$ cat src/rtl/cpu_debug_ctrl_pkg.sv
// Shared types and constants for the CPU debug controller: FSM states,
// monitor window offsets and status register bit positions.
package cpu_debug_ctrl_pkg;

  typedef enum logic [2:0] {
    ST_RUN,
    ST_STOP,
    ST_ARMED,
    ST_STEPPING,
    ST_RESETSTEP
  } dbg_state_e;

  // Offsets 0..6 are acc, x, y, sp, pcl, pch, sr in that order.
  localparam logic [3:0] OFF_REG_LAST = 4'd6;
  localparam logic [3:0] OFF_STATUS   = 4'd7;

  localparam int STAT_STOPPED_BIT = 7;
  localparam int STAT_BP_BIT      = 6;
  localparam int STAT_STEP_BIT    = 5;

endpackage

$ cat src/rtl/cpu_debug_ctrl_nmi_pulse_gen.sv
// Fixed-width active-low NMI pulse generator; a new fire request restarts
// the count so the pulse always ends NMI_LEN cycles after the last request.
module nmi_pulse_gen #(
  parameter int NMI_LEN = 4
) (
  input  logic clk,
  input  logic rst_n,
  input  logic fire,
  output logic nmi_n
);

  localparam int CW = $clog2(NMI_LEN + 1);

  logic [CW-1:0] cnt_q, cnt_d;

  always_comb begin
    cnt_d = cnt_q;
    if (fire) begin
      cnt_d = CW'(NMI_LEN);
    end else if (cnt_q != '0) begin
      cnt_d = cnt_q - CW'(1);
    end
  end

  always_ff @(posedge clk or negedge rst_n) begin
    if (!rst_n) begin
      cnt_q <= '0;
    end else begin
      cnt_q <= cnt_d;
    end
  end

  assign nmi_n = (cnt_q == '0);

endmodule

$ cat src/rtl/cpu_debug_ctrl.sv
// Debug controller for a 6502-style CPU: monitor register window, breakpoints,
// halt / single- and multi-step control, and NMI generation.
module cpu_debug_ctrl
  import cpu_debug_ctrl_pkg::*;
#(
  parameter logic [7:0] WIN_BASE = 8'hE0,
  parameter int         NUM_BP   = 2,
  parameter int         STEP_W   = 8,
  parameter int         NMI_LEN  = 4
) (
  input  logic                 clk,
  input  logic                 rst_n,
  input  logic [7:0]           A,
  input  logic                 write,
  input  logic [7:0]           Din,
  output logic [7:0]           Dout,
  output logic                 win_hit,
  input  logic                 sync,
  input  logic [15:0]          cpu_addr,
  input  logic                 b_runhalt,
  input  logic                 b_step,
  input  logic                 b_reset,
  input  logic [STEP_W-1:0]    step_count,
  input  logic [NUM_BP*16-1:0] bp_addr,
  input  logic [NUM_BP-1:0]    bp_en,
  output logic                 nmiN,
  output logic                 stopped,
  output logic [NUM_BP-1:0]    bp_hit
);

  localparam int CNT_W = STEP_W + 1;

  dbg_state_e state_q, state_d;

  logic [8:0]        win_diff;
  logic [3:0]        win_off;
  logic              reg_wr, resume;
  logic [6:0][7:0]   regs_q, regs_d;
  logic [7:0]        dout_q, dout_d, status, rd_data;
  logic [2:0]        sync_pipe_q, sync_pipe_d;
  logic              sync_rise;
  logic [NUM_BP-1:0] bp_match, bp_hit_q, bp_hit_d;
  logic [STEP_W-1:0] step_n_q, step_n_d;
  logic [CNT_W-1:0]  step_cnt_q, step_cnt_d;
  logic              fire, step_active;

  // 9-bit difference: bit 8 set means A is below the base, so no wrap alias.
  assign win_diff = {1'b0, A} - {1'b0, WIN_BASE};
  assign win_hit  = (win_diff[8:4] == 5'd0);
  assign win_off  = win_diff[3:0];

  assign reg_wr = write & win_hit & (win_off <= OFF_REG_LAST);
  assign resume = write & win_hit & (win_off == OFF_STATUS) & Din[0];

  assign stopped     = (state_q == ST_STOP);
  assign step_active = (state_q == ST_ARMED) || (state_q == ST_STEPPING);

  // sync_pipe_q[1:0] is the two-flop synchroniser, [2] the edge-detect history.
  assign sync_pipe_d = {sync_pipe_q[1:0], sync};
  assign sync_rise   = sync_pipe_q[1] & ~sync_pipe_q[2];

  always_comb begin
    bp_match = '0;
    for (int i = 0; i < NUM_BP; i++) begin
      if (bp_en[i] && (bp_addr[16*i +: 16] == cpu_addr)) begin
        bp_match[i] = 1'b1;
      end
    end
  end

  always_comb begin
    status                   = '0;
    status[STAT_STOPPED_BIT] = stopped;
    status[STAT_BP_BIT]      = |bp_hit_q;
    status[STAT_STEP_BIT]    = step_active;
  end

  // NOTE: every always_comb output gets a default first so no path can infer a latch.
  always_comb begin
    rd_data = '0;
    if (win_off <= OFF_REG_LAST) begin
      rd_data = regs_q[win_off[2:0]];
    end else if (win_off == OFF_STATUS) begin
      rd_data = status;
    end
    regs_d = regs_q;
    if (reg_wr) begin
      regs_d[win_off[2:0]] = Din;
    end
    dout_d = win_hit ? rd_data : dout_q;
  end

  always_comb begin
    state_d    = state_q;
    fire       = 1'b0;
    step_n_d   = step_n_q;
    step_cnt_d = step_cnt_q;
    bp_hit_d   = resume ? '0 : bp_hit_q;
    unique case (state_q)
      ST_RUN: begin
        if (b_step || b_runhalt) begin
          fire    = 1'b1;
          state_d = ST_STOP;
        end else if (sync_rise && (|bp_match)) begin
          bp_hit_d = bp_hit_d | bp_match;
          fire     = 1'b1;
          state_d  = ST_STOP;
        end
      end
      ST_STOP: begin
        if (b_reset) begin
          step_cnt_d = '0;
          state_d    = ST_RESETSTEP;
        end else if (b_runhalt) begin
          state_d = ST_RUN;
        end else if (b_step) begin
          step_n_d = (step_count == '0) ? STEP_W'(1) : step_count;
          state_d  = ST_ARMED;
        end
      end
      ST_ARMED: begin
        if (b_reset) begin
          state_d = ST_RUN;
        end else if (resume) begin
          step_cnt_d = '0;
          state_d    = ST_STEPPING;
        end
      end
      ST_STEPPING: begin
        // The first rise is the RTI fetch, so N instructions end on rise N+1.
        if (b_reset) begin
          state_d = ST_RUN;
        end else if (sync_rise) begin
          if (step_cnt_q == {1'b0, step_n_q}) begin
            fire    = 1'b1;
            state_d = ST_STOP;
          end else begin
            step_cnt_d = step_cnt_q + CNT_W'(1);
          end
        end
      end
      ST_RESETSTEP: begin
        if (b_reset) begin
          state_d = ST_RUN;
        end else if (sync_rise) begin
          fire    = 1'b1;
          state_d = ST_STOP;
        end
      end
      default: state_d = ST_RUN;
    endcase
  end

  // NOTE: sequential state uses non-blocking assignments so all flops update together.
  always_ff @(posedge clk or negedge rst_n) begin
    if (!rst_n) begin
      state_q     <= ST_RUN;
      // NOTE: the CPU register file is tiny and must read 0 after reset, so it is reset too.
      regs_q      <= '0;
      dout_q      <= '0;
      sync_pipe_q <= '0;
      bp_hit_q    <= '0;
      step_n_q    <= '0;
      step_cnt_q  <= '0;
    end else begin
      state_q     <= state_d;
      regs_q      <= regs_d;
      dout_q      <= dout_d;
      sync_pipe_q <= sync_pipe_d;
      bp_hit_q    <= bp_hit_d;
      step_n_q    <= step_n_d;
      step_cnt_q  <= step_cnt_d;
    end
  end

  nmi_pulse_gen #(
    .NMI_LEN(NMI_LEN)
  ) u_nmi (
    .clk  (clk),
    .rst_n(rst_n),
    .fire (fire),
    .nmi_n(nmiN)
  );

  assign Dout   = dout_q;
  assign bp_hit = bp_hit_q;

endmodule

$ cat config.mk
export PLATFORM = asap7
export DESIGN_NAME = cpu_debug_ctrl
export DESIGN_NICKNAME = d
export VERILOG_FILES = /design/src/rtl/cpu_debug_ctrl_pkg.sv /design/src/rtl/cpu_debug_ctrl_nmi_pulse_gen.sv /design/src/rtl/cpu_debug_ctrl.sv
export SDC_FILE = /design/constraint.sdc
export NUM_CORES = 1
export LEC_CHECK = 0
export BUFFER_PORTS_ARGS = -buffer_cell BUFx2_ASAP7_75t_R
export CAP_MARGIN = 10
export CORE_MARGIN = 2
export CORE_UTILIZATION = 52
export CORNER = BC
export CTS_CLUSTER_SIZE = 28
export DETAILED_ROUTE_END_ITERATION = 10
export PLACE_DENSITY = 0.82
export SLEW_MARGIN = 20
export SYNTH_ARGS = -nofsm -noshare
export SYNTH_HDL_FRONTEND = slang
export SYNTH_HIERARCHICAL = 1
export SYNTH_MINIMUM_KEEP_SIZE = 0
export SYNTH_SLANG_ARGS = --single-unit
$ cat constraint.sdc
# times in ps, capacitances in fF
create_clock -name clk -period 230 [get_ports clk]
set_input_delay 23 -clock clk [delete_from_list [all_inputs] [get_ports clk]]
set_output_delay 23 -clock clk [all_outputs]
set_load 0.5 [all_outputs]
==> results of run 1 <==
-- cell usage in the layout, fill, tap and decap left out, types with 2 or more instances in the layout --
cell and count:
TIEHIx1_ASAP7_75t_R 92, OA222x2_ASAP7_75t_R 8, AND5x2_ASAP7_75t_R 2, BUFx6f_ASAP7_75t_R 2, DFFASRHQNx1_ASAP7_75t_R 92, AOI21x1_ASAP7_75t_R 6, OR4x1_ASAP7_75t_R 8, OAI22x1_ASAP7_75t_R 10
NAND2x1_ASAP7_75t_R 30, AOI211x1_ASAP7_75t_R 2, AO22x1_ASAP7_75t_R 3, OR3x1_ASAP7_75t_R 12, BUFx4_ASAP7_75t_R 9, NOR2x1_ASAP7_75t_R 52, NAND2x2_ASAP7_75t_R 2, OA22x2_ASAP7_75t_R 4
AO221x1_ASAP7_75t_R 2, OAI21x1_ASAP7_75t_R 7, INVx5_ASAP7_75t_R 3, AND5x1_ASAP7_75t_R 2, BUFx2_ASAP7_75t_R 122, XNOR2x1_ASAP7_75t_R 2, AND3x1_ASAP7_75t_R 13, BUFx3_ASAP7_75t_R 35
OA211x2_ASAP7_75t_R 10, NAND3x1_ASAP7_75t_R 2, AOI22x1_ASAP7_75t_R 2, XNOR2x2_ASAP7_75t_R 25, XOR2x2_ASAP7_75t_R 3, OR2x2_ASAP7_75t_R 9, AO32x1_ASAP7_75t_R 3, OA21x2_ASAP7_75t_R 24
INVx1_ASAP7_75t_R 48, AND2x2_ASAP7_75t_R 31, AO21x1_ASAP7_75t_R 68, AND4x1_ASAP7_75t_R 17
-- state kept, by name (all words and copies together) (netlist names) --
signal and cells:
step_cnt_q 9, Dout 8, bp_hit 2, u_nmi/cnt_q 3, sync_pipe_q 3, step_n_q 8
state_q 3, regs_q 56
-- timing repair --
| item | 4_1_cts | 5_1_grt |
|---|---|---|
| endpoints found under the hold margin | 90 | 1 |
| gates resized for setup | 0 | 0 |
| cloned | 0 | 0 |
| hold buffers | 27 | 1 |
| setup buffers | 0 | 1 |
| endpoints found under the setup margin | 1 | 1 |
-- layout make-up --
class	count	area [um^2]
clock buffers	11	1.17
inverters	50	2.23
repair buffers	158	12.2
tie cells	92	4.02
well taps	88	2.57
flip-flops and latches	92	34.9
multi-input cells	366	38.8
fillers	750	47.8
clock inverters	5	0.744
-- worst max-delay path: cells and delay by family (launching register included) --
family                    cells  cell delay [ps]
and+or+nand+nor               3               60
AOI/OAI and AO/OA             4               87
xor gates and xnor gates      1               22
buffers and inverters         1                6
DFF                           1               49
-- final timing paths --
kind,end,slack (ps)
worst max-delay path,u_nmi/cnt_q[0],-2
worst min register to register,sync_pipe_q[1],31
min in group asynchronous,sync_pipe_q[0],7
max in group asynchronous,regs_q[45],168
worst max register to register,u_nmi/cnt_q[0],-2
worst min-delay path,regs_q[10],3
-- Yosys cell counts (all sizes together) (4+ instances only) --
cell	n
BUF	28
OR3	13
AND4	18
NOR2	53
AO21	69
NAND2	32
OR2	9
OA211	10
DFFASRHQN	92
XNOR2	27
AOI21	6
AND2	32
OR4	8
OAI21	7
OA22	4
OA222	8
AND3	13
AND5	4
OA21	24
OAI22	10
INV	50
-- through the flow --
step                TNS (ps)  cells  total power (uW)
floorplan              -13.8    628              1250
global placement       -13.4    817              1400
detailed placement     -22.9    817              1410
CTS                    -2.06    860              1770
global route           -3.55    862              1830
finish                 -1.73    862              1780
-- routing by layer --
| metal | GRT usage [%] | up-vias | share of wire (%) |
|---|---|---|---|
| M4 | 1.96 | 80 | 11 |
| M5 | 4.06 | 0 | 6.7 |
| M1 | - | 2219 | - |
| M7 | 0 | - | 0 |
| M2 | 18.3 | 3193 | 34 |
| M6 | 0 | 0 | 0 |
| M3 | 16.7 | 462 | 48 |
-- logic make-up after synthesis --
| logic type | synth area share, % |
|---|---|
| DFF | 44.7 |
| buffers and inverters | 5.73 |
| AOI/OAI and AO/OA | 21.0 |
| xor gates and xnor gates | 6.20 |
| other | 0.112 |
| and+or+nand+nor | 22.3 |
-- power groups by stage --
| stage | Clock [uW] | Combinational (uW) | Sequential (uW) |
|---|---|---|---|
| final | 362 | 685 | 731 |
| after floorplan | 0 | 507 | 741 |
| after global routing | 381 | 711 | 737 |
| after detailed placement | 0 | 663 | 748 |
| after global placement | 0 | 651 | 745 |
| after CTS | 365 | 676 | 731 |
==> impl_metrics.xml, run 1 <==
<?xml version="1.0" encoding="UTF-8"?>
<metrics>
  <group name="outcome">
    <metric name="run_status" unit="">finished with violations</metric>
    <metric name="failed_checks" unit="">negative setup slack</metric>
  </group>
  <group name="final_layout">
    <metric name="final_nets" unit="">850</metric>
    <metric name="antenna_cells" unit="">0</metric>
    <metric name="final_layout_size_suffix_gt1_share" unit="%">38.8</metric>
    <metric name="post-route-util" unit="%">66.9</metric>
    <metric name="area_delta_synth_final" unit="%">23.6</metric>
    <metric name="finalInstanceArea" unit="um^2">96.5</metric>
  </group>
  <group name="clock_network">
    <metric name="clock_latency" unit="ps">50</metric>
    <metric name="h-tree-depth" unit="">3</metric>
    <metric name="clk_root_buffer_cell" unit="">BUFx4_ASAP7_75t_R</metric>
    <metric name="clock_path_buffers" unit="">2</metric>
    <metric name="clock_sink_count" unit="">92</metric>
    <metric name="tritoncts" unit="">built</metric>
    <metric name="clock_slew_seen_by_the_registers_of_the_worst_setup_and_hold_paths" unit="ps">23</metric>
    <metric name="total_clock_buffers_created_by_cts" unit="">9</metric>
  </group>
  <group name="timing">
    <metric name="timing.max_slew.rel_slack" unit="%">73.7</metric>
    <metric name="timing_max_transition_violations_final" unit="">0</metric>
    <metric name="tightestPinTransition" unit="ps">84.2</metric>
    <metric name="clock.fmax" unit="GHz">4.32</metric>
    <metric name="setup_viols_final" unit="">1</metric>
    <metric name="period_share" unit="%">101</metric>
    <metric name="grt_setup_unrepaired" unit="">yes</metric>
    <metric name="timing.final.crit_period" unit="ps">232</metric>
    <metric name="timing_hold_violations_final" unit="">0</metric>
    <metric name="worst_slack" unit="ps">-1.73</metric>
    <metric name="finalHoldWorstSlack" unit="ps">2.95</metric>
    <metric name="skew" unit="ps">3.80</metric>
  </group>
  <group name="detailed_routing">
    <metric name="drt-wirelength-per-cell" unit="um">2.10</metric>
    <metric name="detailedRoute.firstPassIterationCount" unit="">3</metric>
    <metric name="drt_drc_violations_left" unit="">0</metric>
    <metric name="routedLengthm2" unit="um">614</metric>
    <metric name="routed_length_on_m3" unit="um">879</metric>
    <metric name="m4RoutedLength" unit="um">198</metric>
    <metric name="drt_first_iter_violations" unit="">161</metric>
    <metric name="dr_total_vias" unit="">5954</metric>
    <metric name="avgViaCountPerCell" unit="">6.91</metric>
    <metric name="wl" unit="um">1810</metric>
    <metric name="drtAntennaViolNets" unit="">0</metric>
  </group>
  <group name="grt">
    <metric name="grt_first_pass_wirelength" unit="um">2880</metric>
    <metric name="grt_pass1_vias" unit="">5702</metric>
    <metric name="remaining_global_route_overflow" unit="">0</metric>
    <metric name="grt_max_degree" unit="">45</metric>
    <metric name="gr-usage-all-layers" unit="%">8.39</metric>
  </group>
  <group name="synth">
    <metric name="ys.warnings.count" unit="">33</metric>
    <metric name="synth.ff_latch_count" unit="">92</metric>
    <metric name="synth_top_cells_by_area" unit="">DFFASRHQNx1_ASAP7_75t_R, AO21x1_ASAP7_75t_R, NOR2x1_ASAP7_75t_R, XNOR2x2_ASAP7_75t_R, AND2x2_ASAP7_75t_R</metric>
    <metric name="synthFlopType" unit="">DFFASRHQNx1_ASAP7_75t_R</metric>
    <metric name="postSynthCellCount" unit="">538</metric>
    <metric name="synth_area_leader_cell" unit="">DFFASRHQNx1_ASAP7_75t_R</metric>
    <metric name="fraction_of_post_synthesis_cell_area_in_the_top_cell_type_by_area" unit="%">44.7</metric>
    <metric name="ys_types" unit="">40</metric>
    <metric name="syn_avg_cell_area" unit="um^2">0.145</metric>
    <metric name="asyncSetResetFlopFracSynth" unit="%">100</metric>
    <metric name="ys_seq_area_share" unit="%">44.7</metric>
    <metric name="post_synth_instance_area" unit="um^2">78.1</metric>
  </group>
  <group name="worst_setup_path">
    <metric name="r2r.worst_path.cells" unit="">9</metric>
    <metric name="worstSetupPathType" unit="">flop to flop</metric>
    <metric name="critPathArrivalTime" unit="ps">276</metric>
    <metric name="worst_path_max_delay_cell" unit="">DFFASRHQNx1_ASAP7_75t_R</metric>
    <metric name="worst_setup_path_start_kind" unit="">flop</metric>
    <metric name="critical-path-top-cell-by-count" unit="">OA211x2_ASAP7_75t_R</metric>
    <metric name="critical_path_required" unit="ps">275</metric>
    <metric name="timing.critical_path.from" unit="">step_n_q[5]</metric>
    <metric name="worstReg2RegStart" unit="">step_n_q[5]</metric>
    <metric name="max_stage_delay" unit="ps">49</metric>
    <metric name="timing.critical_path.to_type" unit="">flop</metric>
    <metric name="timing.critical_path.fanout_max" unit="">3</metric>
    <metric name="critical_path.cell_chain" unit="">XOR2x2, AO221x1, OR4x1, NOR2x1, OA211x2, AND3x1, AO21x2, INVx1, OA211x2</metric>
  </group>
  <group name="power">
    <metric name="seq_power_share" unit="%">41.1</metric>
    <metric name="power.ir.vdd_worst" unit="uV">6170</metric>
    <metric name="clock_power_share" unit="%">20.3</metric>
    <metric name="cell_internal_pwr" unit="uW">1160</metric>
    <metric name="power.share.combinational" unit="%">38.5</metric>
    <metric name="netSwitchingFraction" unit="%">34.6</metric>
    <metric name="power.density_cell_area" unit="nW/um^2">18400</metric>
    <metric name="leakagePower" unit="uW">0.0527</metric>
    <metric name="p_switching" unit="uW">616</metric>
  </group>
  <group name="floorplanning">
    <metric name="vertical_die_dimension" unit="um">16.3</metric>
    <metric name="area_of_the_die" unit="um^2">264</metric>
    <metric name="design.portCount" unit="">94</metric>
    <metric name="die_w" unit="um">16.3</metric>
    <metric name="initial_core_util" unit="%">54.1</metric>
    <metric name="row_count" unit="">44</metric>
    <metric name="core" unit="um^2">144</metric>
  </group>
  <group name="place">
    <metric name="post-dp-hpwl" unit="um">1420</metric>
    <metric name="gp_congestion" unit="">0.587</metric>
    <metric name="io_buffer_count" unit="">93</metric>
    <metric name="dpl-instance-area" unit="um^2">92.5</metric>
    <metric name="placement.setup.worst_slack" unit="ps">-7.09</metric>
  </group>
  <group name="hold_path">
    <metric name="whs_path_depth" unit="">3</metric>
    <metric name="worst_hold_path_type" unit="">input pin to flop</metric>
    <metric name="hold_start" unit="">Din[2]</metric>
  </group>
  <group name="run">
    <metric name="number_of_max_cap_violations" unit="">0</metric>
  </group>
</metrics>
No activity file was read; power rests on OpenSTA's default activity.
==> run 2: changes to the inputs <==
- SETUP_SLACK_MARGIN: default -> 50.0
==> impl_metrics.xml, run 2 (synthesis gave the netlist of run 1 again) <==
<?xml version="1.0" encoding="UTF-8"?>
<metrics>
  <group name="outcome">
    <metric name="run_status" unit="">finished with violations</metric>
    <metric name="failed_checks" unit="">negative hold slack, negative setup slack</metric>
  </group>
  <group name="clock_network">
    <metric name="clock_sink_count" unit="">92</metric>
    <metric name="clock_latency" unit="ps">51</metric>
    <metric name="total_clock_buffers_created_by_cts" unit="">9</metric>
    <metric name="clock_path_buffers" unit="">2</metric>
    <metric name="h-tree-depth" unit="">3</metric>
    <metric name="tritoncts" unit="">built</metric>
    <metric name="clock_slew_seen_by_the_registers_of_the_worst_setup_and_hold_paths" unit="ps">23</metric>
    <metric name="clk_root_buffer_cell" unit="">BUFx4_ASAP7_75t_R</metric>
  </group>
  <group name="worst_setup_path">
    <metric name="max_stage_delay" unit="ps">48</metric>
    <metric name="worstSetupPathType" unit="">flop to flop</metric>
    <metric name="timing.critical_path.to_type" unit="">flop</metric>
    <metric name="critical_path.cell_chain" unit="">XOR2x2, AO221x1, OR4x1, NOR2x1, OA211x2, BUFx3, BUFx6f, AND4x1, OR3x1</metric>
    <metric name="worst_path_max_delay_cell" unit="">DFFASRHQNx1_ASAP7_75t_R</metric>
    <metric name="critical_path_required" unit="ps">266</metric>
    <metric name="timing.critical_path.fanout_max" unit="">5</metric>
    <metric name="worst_setup_path_start_kind" unit="">flop</metric>
    <metric name="critPathArrivalTime" unit="ps">269</metric>
  </group>
  <group name="timing">
    <metric name="timing_max_transition_violations_final" unit="">0</metric>
    <metric name="worst_slack" unit="ps">-2.79</metric>
    <metric name="grt_setup_unrepaired" unit="">yes</metric>
    <metric name="setup_viols_final" unit="">2</metric>
    <metric name="period_share" unit="%">101</metric>
    <metric name="clock.fmax" unit="GHz">4.30</metric>
    <metric name="finalSetupTns" unit="ps">-4.96</metric>
    <metric name="timing_hold_violations_final" unit="">2</metric>
    <metric name="timing.final.crit_period" unit="ps">233</metric>
    <metric name="timing.max_slew.rel_slack" unit="%">75.6</metric>
    <metric name="skew" unit="ps">5.16</metric>
    <metric name="tightestPinTransition" unit="ps">78.1</metric>
    <metric name="finalHoldWorstSlack" unit="ps">-1.15</metric>
  </group>
  <group name="detailed_routing">
    <metric name="drtAntennaViolNets" unit="">0</metric>
    <metric name="detailedRoute.firstPassIterationCount" unit="">4</metric>
    <metric name="avgViaCountPerCell" unit="">6.97</metric>
    <metric name="drt-wirelength-per-cell" unit="um">2.07</metric>
    <metric name="wl" unit="um">1800</metric>
    <metric name="drt_drc_violations_left" unit="">0</metric>
    <metric name="drt_first_iter_violations" unit="">122</metric>
    <metric name="dr_total_vias" unit="">6056</metric>
  </group>
  <group name="grt">
    <metric name="grt_pass1_vias" unit="">5637</metric>
    <metric name="grt_first_pass_wirelength" unit="um">2810</metric>
    <metric name="grt_max_degree" unit="">36</metric>
    <metric name="remaining_global_route_overflow" unit="">0</metric>
    <metric name="gr-usage-all-layers" unit="%">8.18</metric>
  </group>
  <group name="floorplanning">
    <metric name="vertical_die_dimension" unit="um">16.3</metric>
    <metric name="row_count" unit="">44</metric>
    <metric name="area_of_the_die" unit="um^2">264</metric>
    <metric name="initial_core_util" unit="%">54.1</metric>
    <metric name="die_w" unit="um">16.3</metric>
    <metric name="core" unit="um^2">144</metric>
    <metric name="design.portCount" unit="">94</metric>
  </group>
  <group name="final_layout">
    <metric name="largest-register" unit="">regs_q</metric>
    <metric name="finalInstanceArea" unit="um^2">98.5</metric>
    <metric name="area_delta_synth_final" unit="%">26.1</metric>
    <metric name="mostFrequentLayoutCell" unit="">BUFx2_ASAP7_75t_R</metric>
    <metric name="flip_flop_count_of_the_largest_register_after_layout" unit="">56</metric>
    <metric name="final_layout_size_suffix_gt1_share" unit="%">40.2</metric>
    <metric name="antenna_cells" unit="">0</metric>
    <metric name="layout_top_registers" unit="">regs_q (56), step_cnt_q (9)</metric>
    <metric name="final_nets" unit="">857</metric>
    <metric name="leading_cell_types_in_the_layout_fill_and_taps_excluded" unit="">BUFx2_ASAP7_75t_R, DFFASRHQNx1_ASAP7_75t_R, TIEHIx1_ASAP7_75t_R</metric>
  </group>
  <group name="power">
    <metric name="power.density_cell_area" unit="nW/um^2">18900</metric>
    <metric name="p_total" unit="uW">1860</metric>
    <metric name="leakagePower" unit="uW">0.0552</metric>
    <metric name="power.ir.vdd_worst" unit="uV">6540</metric>
  </group>
  <group name="run">
    <metric name="number_of_max_cap_violations" unit="">0</metric>
  </group>
  <group name="place">
    <metric name="post-dp-hpwl" unit="um">1370</metric>
    <metric name="dpl-instance-area" unit="um^2">93.1</metric>
    <metric name="gp_congestion" unit="">0.585</metric>
    <metric name="io_buffer_count" unit="">93</metric>
    <metric name="placement.setup.worst_slack" unit="ps">-6.02</metric>
  </group>
  <group name="hold_path">
    <metric name="worst_hold_path_type" unit="">input pin to asynchronous set/reset pin</metric>
  </group>
</metrics>
run 2: changes by cell type in the layout (fill, tap and decap cells not counted), moves of 3 or more:
cell,previous run,this run
BUFx2_ASAP7_75t_R,122,118
BUFx6f_ASAP7_75t_R,2,10
AND2x2_ASAP7_75t_R,31,27
BUFx3_ASAP7_75t_R,35,38
AND3x1_ASAP7_75t_R,13,10
AND2x4_ASAP7_75t_R,1,5
run 2: final timing paths:
kind	startpoint	endpoint	slack [ps]	depth (start not counted)
max reg2reg	step_n_q[5]	state_q[0]	-3	9
min	rst_n	Dout[6]	-1	3
min in group clk	b_step	step_n_q[2]	2	3
max in group asynchronous	rst_n	regs_q[28]	199	3
min reg2reg	sync_pipe_q[0]	sync_pipe_q[1]	31	1
max	step_n_q[5]	state_q[0]	-3	9
run 2: power by group:
part	switching (uW)	leakage, uW	internal, uW
Combinational	330	0.0426	423
Sequential	79.4	0.0113	653
Clock	213	0.00138	160
Total	622	0.0552	1240
run 2: critical path: cells and delay by family, from the launching register on:
family | cells | cell delay (ps)
flops | 1 | 48
compound gates | 2 | 45
buf+inv | 2 | 27
xor+xnor | 1 | 23
simple gates | 4 | 74
run 2: area by class of cell:
| cell class | count | area (um^2) |
|---|---|---|
| sequential | 92 | 34.9 |
| tie | 92 | 4.02 |
| fill | 716 | 45.8 |
| tap | 88 | 2.57 |
| inverter | 50 | 2.29 |
| clock inverter | 4 | 0.569 |
| timing repair buffer | 165 | 13.3 |
| clock buffer | 12 | 1.40 |
| multi-input combinational | 366 | 39.5 |
run 2: metal layers:
layer  vias to the layer above  track usage (%)  wire length (um)
M1                        2231                -                 -
M5                           0             3.46               101
M6                           0                0                 0
M4                          78             2.84               246
M3                         479             16.5               881
M7                           -                0                 0
M2                        3268             17.1               569
run 2: timing repair:
item	CTS	global route
endpoints found under the hold margin	82	0
pin swaps	12	10
resized for setup	4	3
setup endpoints to repair	20	25
setup buffers	10	4
hold buffers	24	0
run 2: metrics by stage:
stage	utilization, %	instances	hold WS [ps]
after floorplan	-	628	6.10
after global placement	64.5	815	24.2
after detailed placement	64.5	815	24.2
after CTS	67.9	865	1.74
after global routing	68.2	869	0.209
final	68.2	869	-1.15
==> run 3: changes to the inputs <==
- BUFFER_PORTS_ARGS: -buffer_cell BUFx2_ASAP7_75t_R -> default
- CORE_UTILIZATION: 52 -> 57
- DONT_BUFFER_PORTS: default -> 1
==> impl_metrics.xml, run 3 (synthesis gave the netlist of run 1 again) <==
<?xml version="1.0" encoding="UTF-8"?>
<metrics>
  <group name="clock_network">
    <metric name="total_clock_buffers_created_by_cts" unit="">9</metric>
    <metric name="tritoncts" unit="">built</metric>
    <metric name="clock_slew_seen_by_the_registers_of_the_worst_setup_and_hold_paths" unit="ps">22</metric>
    <metric name="clock_latency" unit="ps">50</metric>
    <metric name="clk_root_buffer_cell" unit="">BUFx4_ASAP7_75t_R</metric>
    <metric name="h-tree-depth" unit="">3</metric>
    <metric name="clock_sink_count" unit="">92</metric>
    <metric name="clock_path_buffers" unit="">2</metric>
  </group>
  <group name="floorplanning">
    <metric name="core" unit="um^2">132</metric>
    <metric name="vertical_die_dimension" unit="um">15.7</metric>
    <metric name="die_w" unit="um">15.7</metric>
    <metric name="area_of_the_die" unit="um^2">247</metric>
    <metric name="design.portCount" unit="">94</metric>
    <metric name="initial_core_util" unit="%">59.3</metric>
    <metric name="row_count" unit="">42</metric>
  </group>
  <group name="detailed_routing">
    <metric name="drt_first_iter_violations" unit="">163</metric>
    <metric name="avgViaCountPerCell" unit="">7.27</metric>
    <metric name="drt-wirelength-per-cell" unit="um">2.25</metric>
    <metric name="dr_total_vias" unit="">5804</metric>
    <metric name="wl" unit="um">1800</metric>
    <metric name="drt_drc_violations_left" unit="">0</metric>
    <metric name="detailedRoute.firstPassIterationCount" unit="">3</metric>
    <metric name="drtAntennaViolNets" unit="">0</metric>
  </group>
  <group name="power">
    <metric name="p_total" unit="uW">1820</metric>
    <metric name="clock_power_share" unit="%">21.8</metric>
    <metric name="power.ir.vdd_worst" unit="uV">5550</metric>
    <metric name="netSwitchingFraction" unit="%">33.1</metric>
    <metric name="p_switching" unit="uW">602</metric>
    <metric name="cell_internal_pwr" unit="uW">1220</metric>
    <metric name="leakagePower" unit="uW">0.0518</metric>
    <metric name="power.density_cell_area" unit="nW/um^2">19600</metric>
    <metric name="seq_power_share" unit="%">40.5</metric>
    <metric name="power.share.combinational" unit="%">37.7</metric>
  </group>
  <group name="worst_setup_path">
    <metric name="critical_path.cell_chain" unit="">XOR2x2, AO221x1, OR4x1, NOR2x1, OA211x2, BUFx3, BUFx6f, AND4x1, OR3x1</metric>
    <metric name="timing.critical_path.to_type" unit="">flop</metric>
    <metric name="max_stage_delay" unit="ps">47</metric>
    <metric name="ff2ff_setup_slack" unit="ps">-0.4</metric>
    <metric name="r2r.worst_path.cells" unit="">9</metric>
    <metric name="timing.critical_path.fanout_max" unit="">4</metric>
    <metric name="worstReg2RegStart" unit="">step_cnt_q[5]</metric>
    <metric name="worst_path_max_delay_cell" unit="">DFFASRHQNx1_ASAP7_75t_R</metric>
    <metric name="worst_setup_path_start_kind" unit="">flop</metric>
    <metric name="worstSetupPathType" unit="">flop to flop</metric>
    <metric name="critical_path_required" unit="ps">266</metric>
    <metric name="critPathArrivalTime" unit="ps">266</metric>
    <metric name="critical_path.reg2reg.endpoint" unit="">state_q[0]</metric>
  </group>
  <group name="final_layout">
    <metric name="final_nets" unit="">790</metric>
    <metric name="layout.cells.non_filler" unit="">798</metric>
    <metric name="final_layout_size_suffix_gt1_share" unit="%">34.9</metric>
    <metric name="area_delta_synth_final" unit="%">18.9</metric>
    <metric name="leading_cell_types_in_the_layout_fill_and_taps_excluded" unit="">DFFASRHQNx1_ASAP7_75t_R, TIEHIx1_ASAP7_75t_R, AO21x1_ASAP7_75t_R</metric>
    <metric name="layout.filler_cells" unit="">594</metric>
    <metric name="largest-register" unit="">regs_q</metric>
    <metric name="finalInstanceArea" unit="um^2">92.9</metric>
    <metric name="flip_flop_count_of_the_largest_register_after_layout" unit="">56</metric>
    <metric name="antenna_cells" unit="">0</metric>
    <metric name="layout_top_registers" unit="">regs_q (56), step_cnt_q (9)</metric>
  </group>
  <group name="timing">
    <metric name="period_share" unit="%">100</metric>
    <metric name="timing_max_transition_violations_final" unit="">0</metric>
    <metric name="timing.final.crit_period" unit="ps">230</metric>
    <metric name="timing.max_slew.rel_slack" unit="%">59.4</metric>
    <metric name="timing_hold_violations_final" unit="">0</metric>
    <metric name="setup_viols_final" unit="">1</metric>
    <metric name="skew" unit="ps">3.97</metric>
    <metric name="grt_setup_unrepaired" unit="">yes</metric>
    <metric name="worst_slack" unit="ps">-0.442</metric>
    <metric name="clock.fmax" unit="GHz">4.34</metric>
    <metric name="tightestPinTransition" unit="ps">130</metric>
  </group>
  <group name="place">
    <metric name="io_buffer_count" unit="">0</metric>
    <metric name="gp_congestion" unit="">0.579</metric>
    <metric name="placed_cells" unit="">704</metric>
    <metric name="post-dp-hpwl" unit="um">1250</metric>
    <metric name="dpl-instance-area" unit="um^2">84.6</metric>
  </group>
  <group name="outcome">
    <metric name="run_status" unit="">finished with violations</metric>
    <metric name="failed_checks" unit="">negative setup slack</metric>
  </group>
  <group name="grt">
    <metric name="grt_pass1_vias" unit="">5422</metric>
    <metric name="gr-usage-all-layers" unit="%">8.88</metric>
    <metric name="grt_max_degree" unit="">74</metric>
    <metric name="grt_first_pass_wirelength" unit="um">2820</metric>
    <metric name="remaining_global_route_overflow" unit="">0</metric>
  </group>
  <group name="hold_path">
    <metric name="worst_hold_path_type" unit="">input pin to asynchronous set/reset pin</metric>
  </group>
  <group name="run">
    <metric name="number_of_max_cap_violations" unit="">0</metric>
  </group>
</metrics>
## run 3: worst max-delay path by stage
stage                              from              to  slack [ps]  cells after the start
after floorplan              state_q[0]  u_nmi/cnt_q[0]         -14                     11
after global placement      step_n_q[5]  u_nmi/cnt_q[0]           9                      9
after detailed placement    step_n_q[5]  u_nmi/cnt_q[0]           4                      9
after CTS                    state_q[2]  u_nmi/cnt_q[0]           2                      9
after global routing      step_cnt_q[5]      state_q[0]          -4                      9
final                     step_cnt_q[5]      state_q[0]        -0.4                      9
## run 3: final cells by class
cell class | count | area [um^2] | share of cell area [%]
sequential | 92 | 34.9 | 37.5
multi-input combinational | 366 | 39.5 | 42.5
clock buffer | 12 | 1.56 | 1.68
clock inverter | 4 | 0.335 | 0.361
tap | 84 | 2.45 | 2.64
tie | 92 | 4.02 | 4.33
timing repair buffer | 98 | 7.90 | 8.51
inverter | 50 | 2.29 | 2.46
## run 3: power groups by stage
stage               Clock (uW)  Combinational, uW  Sequential [uW]
floorplan                    0                510              740
global placement             0                542              748
detailed placement           0                552              752
CTS                        397                658              735
global route               413                711              740
finish                     396                685              736
## run 3: worst max-delay path: cells and delay by family, from the launching register on
kind,cells,cell delay [ps]
buffers and inverters,2,26
and+or+nand+nor,4,75
xor gates and xnor gates,1,22
DFF,1,47
AOI/OAI and AO/OA,2,45
## run 3: routing by layer
layer	global-route usage, %	routed length [um]	vias to the layer above
M7	0.140	3	-
M6	0	0	2
M5	3.57	99	6
M4	4.13	302	79
M3	16.7	818	520
M2	19.2	574	3099
M1	-	-	2098
## run 3: metrics by stage
| stage | worst slack [ps] | utilization (%) | setup TNS [ps] | hold slack, ps |
|---|---|---|---|---|
| finish | -0.442 | 70.6 | -0.442 | 3.17 |
| global route | -4.23 | 70.6 | -8.58 | 2.15 |
| CTS | 1.80 | 70.2 | 0 | 0.330 |
| detailed placement | 3.62 | 64.3 | 0 | 13.1 |
| global placement | 8.55 | 64.3 | 0 | 13.1 |
| floorplan | -13.8 | - | -13.8 | 6.10 |
## run 3: what timing repair did
item / in CTS / in global routing
endpoints found under the hold margin: 167 / 1
setup buffers: 9 / 2
setup endpoints to repair: 17 / 24
pin swaps: 13 / 14
hold buffers: 66 / 1
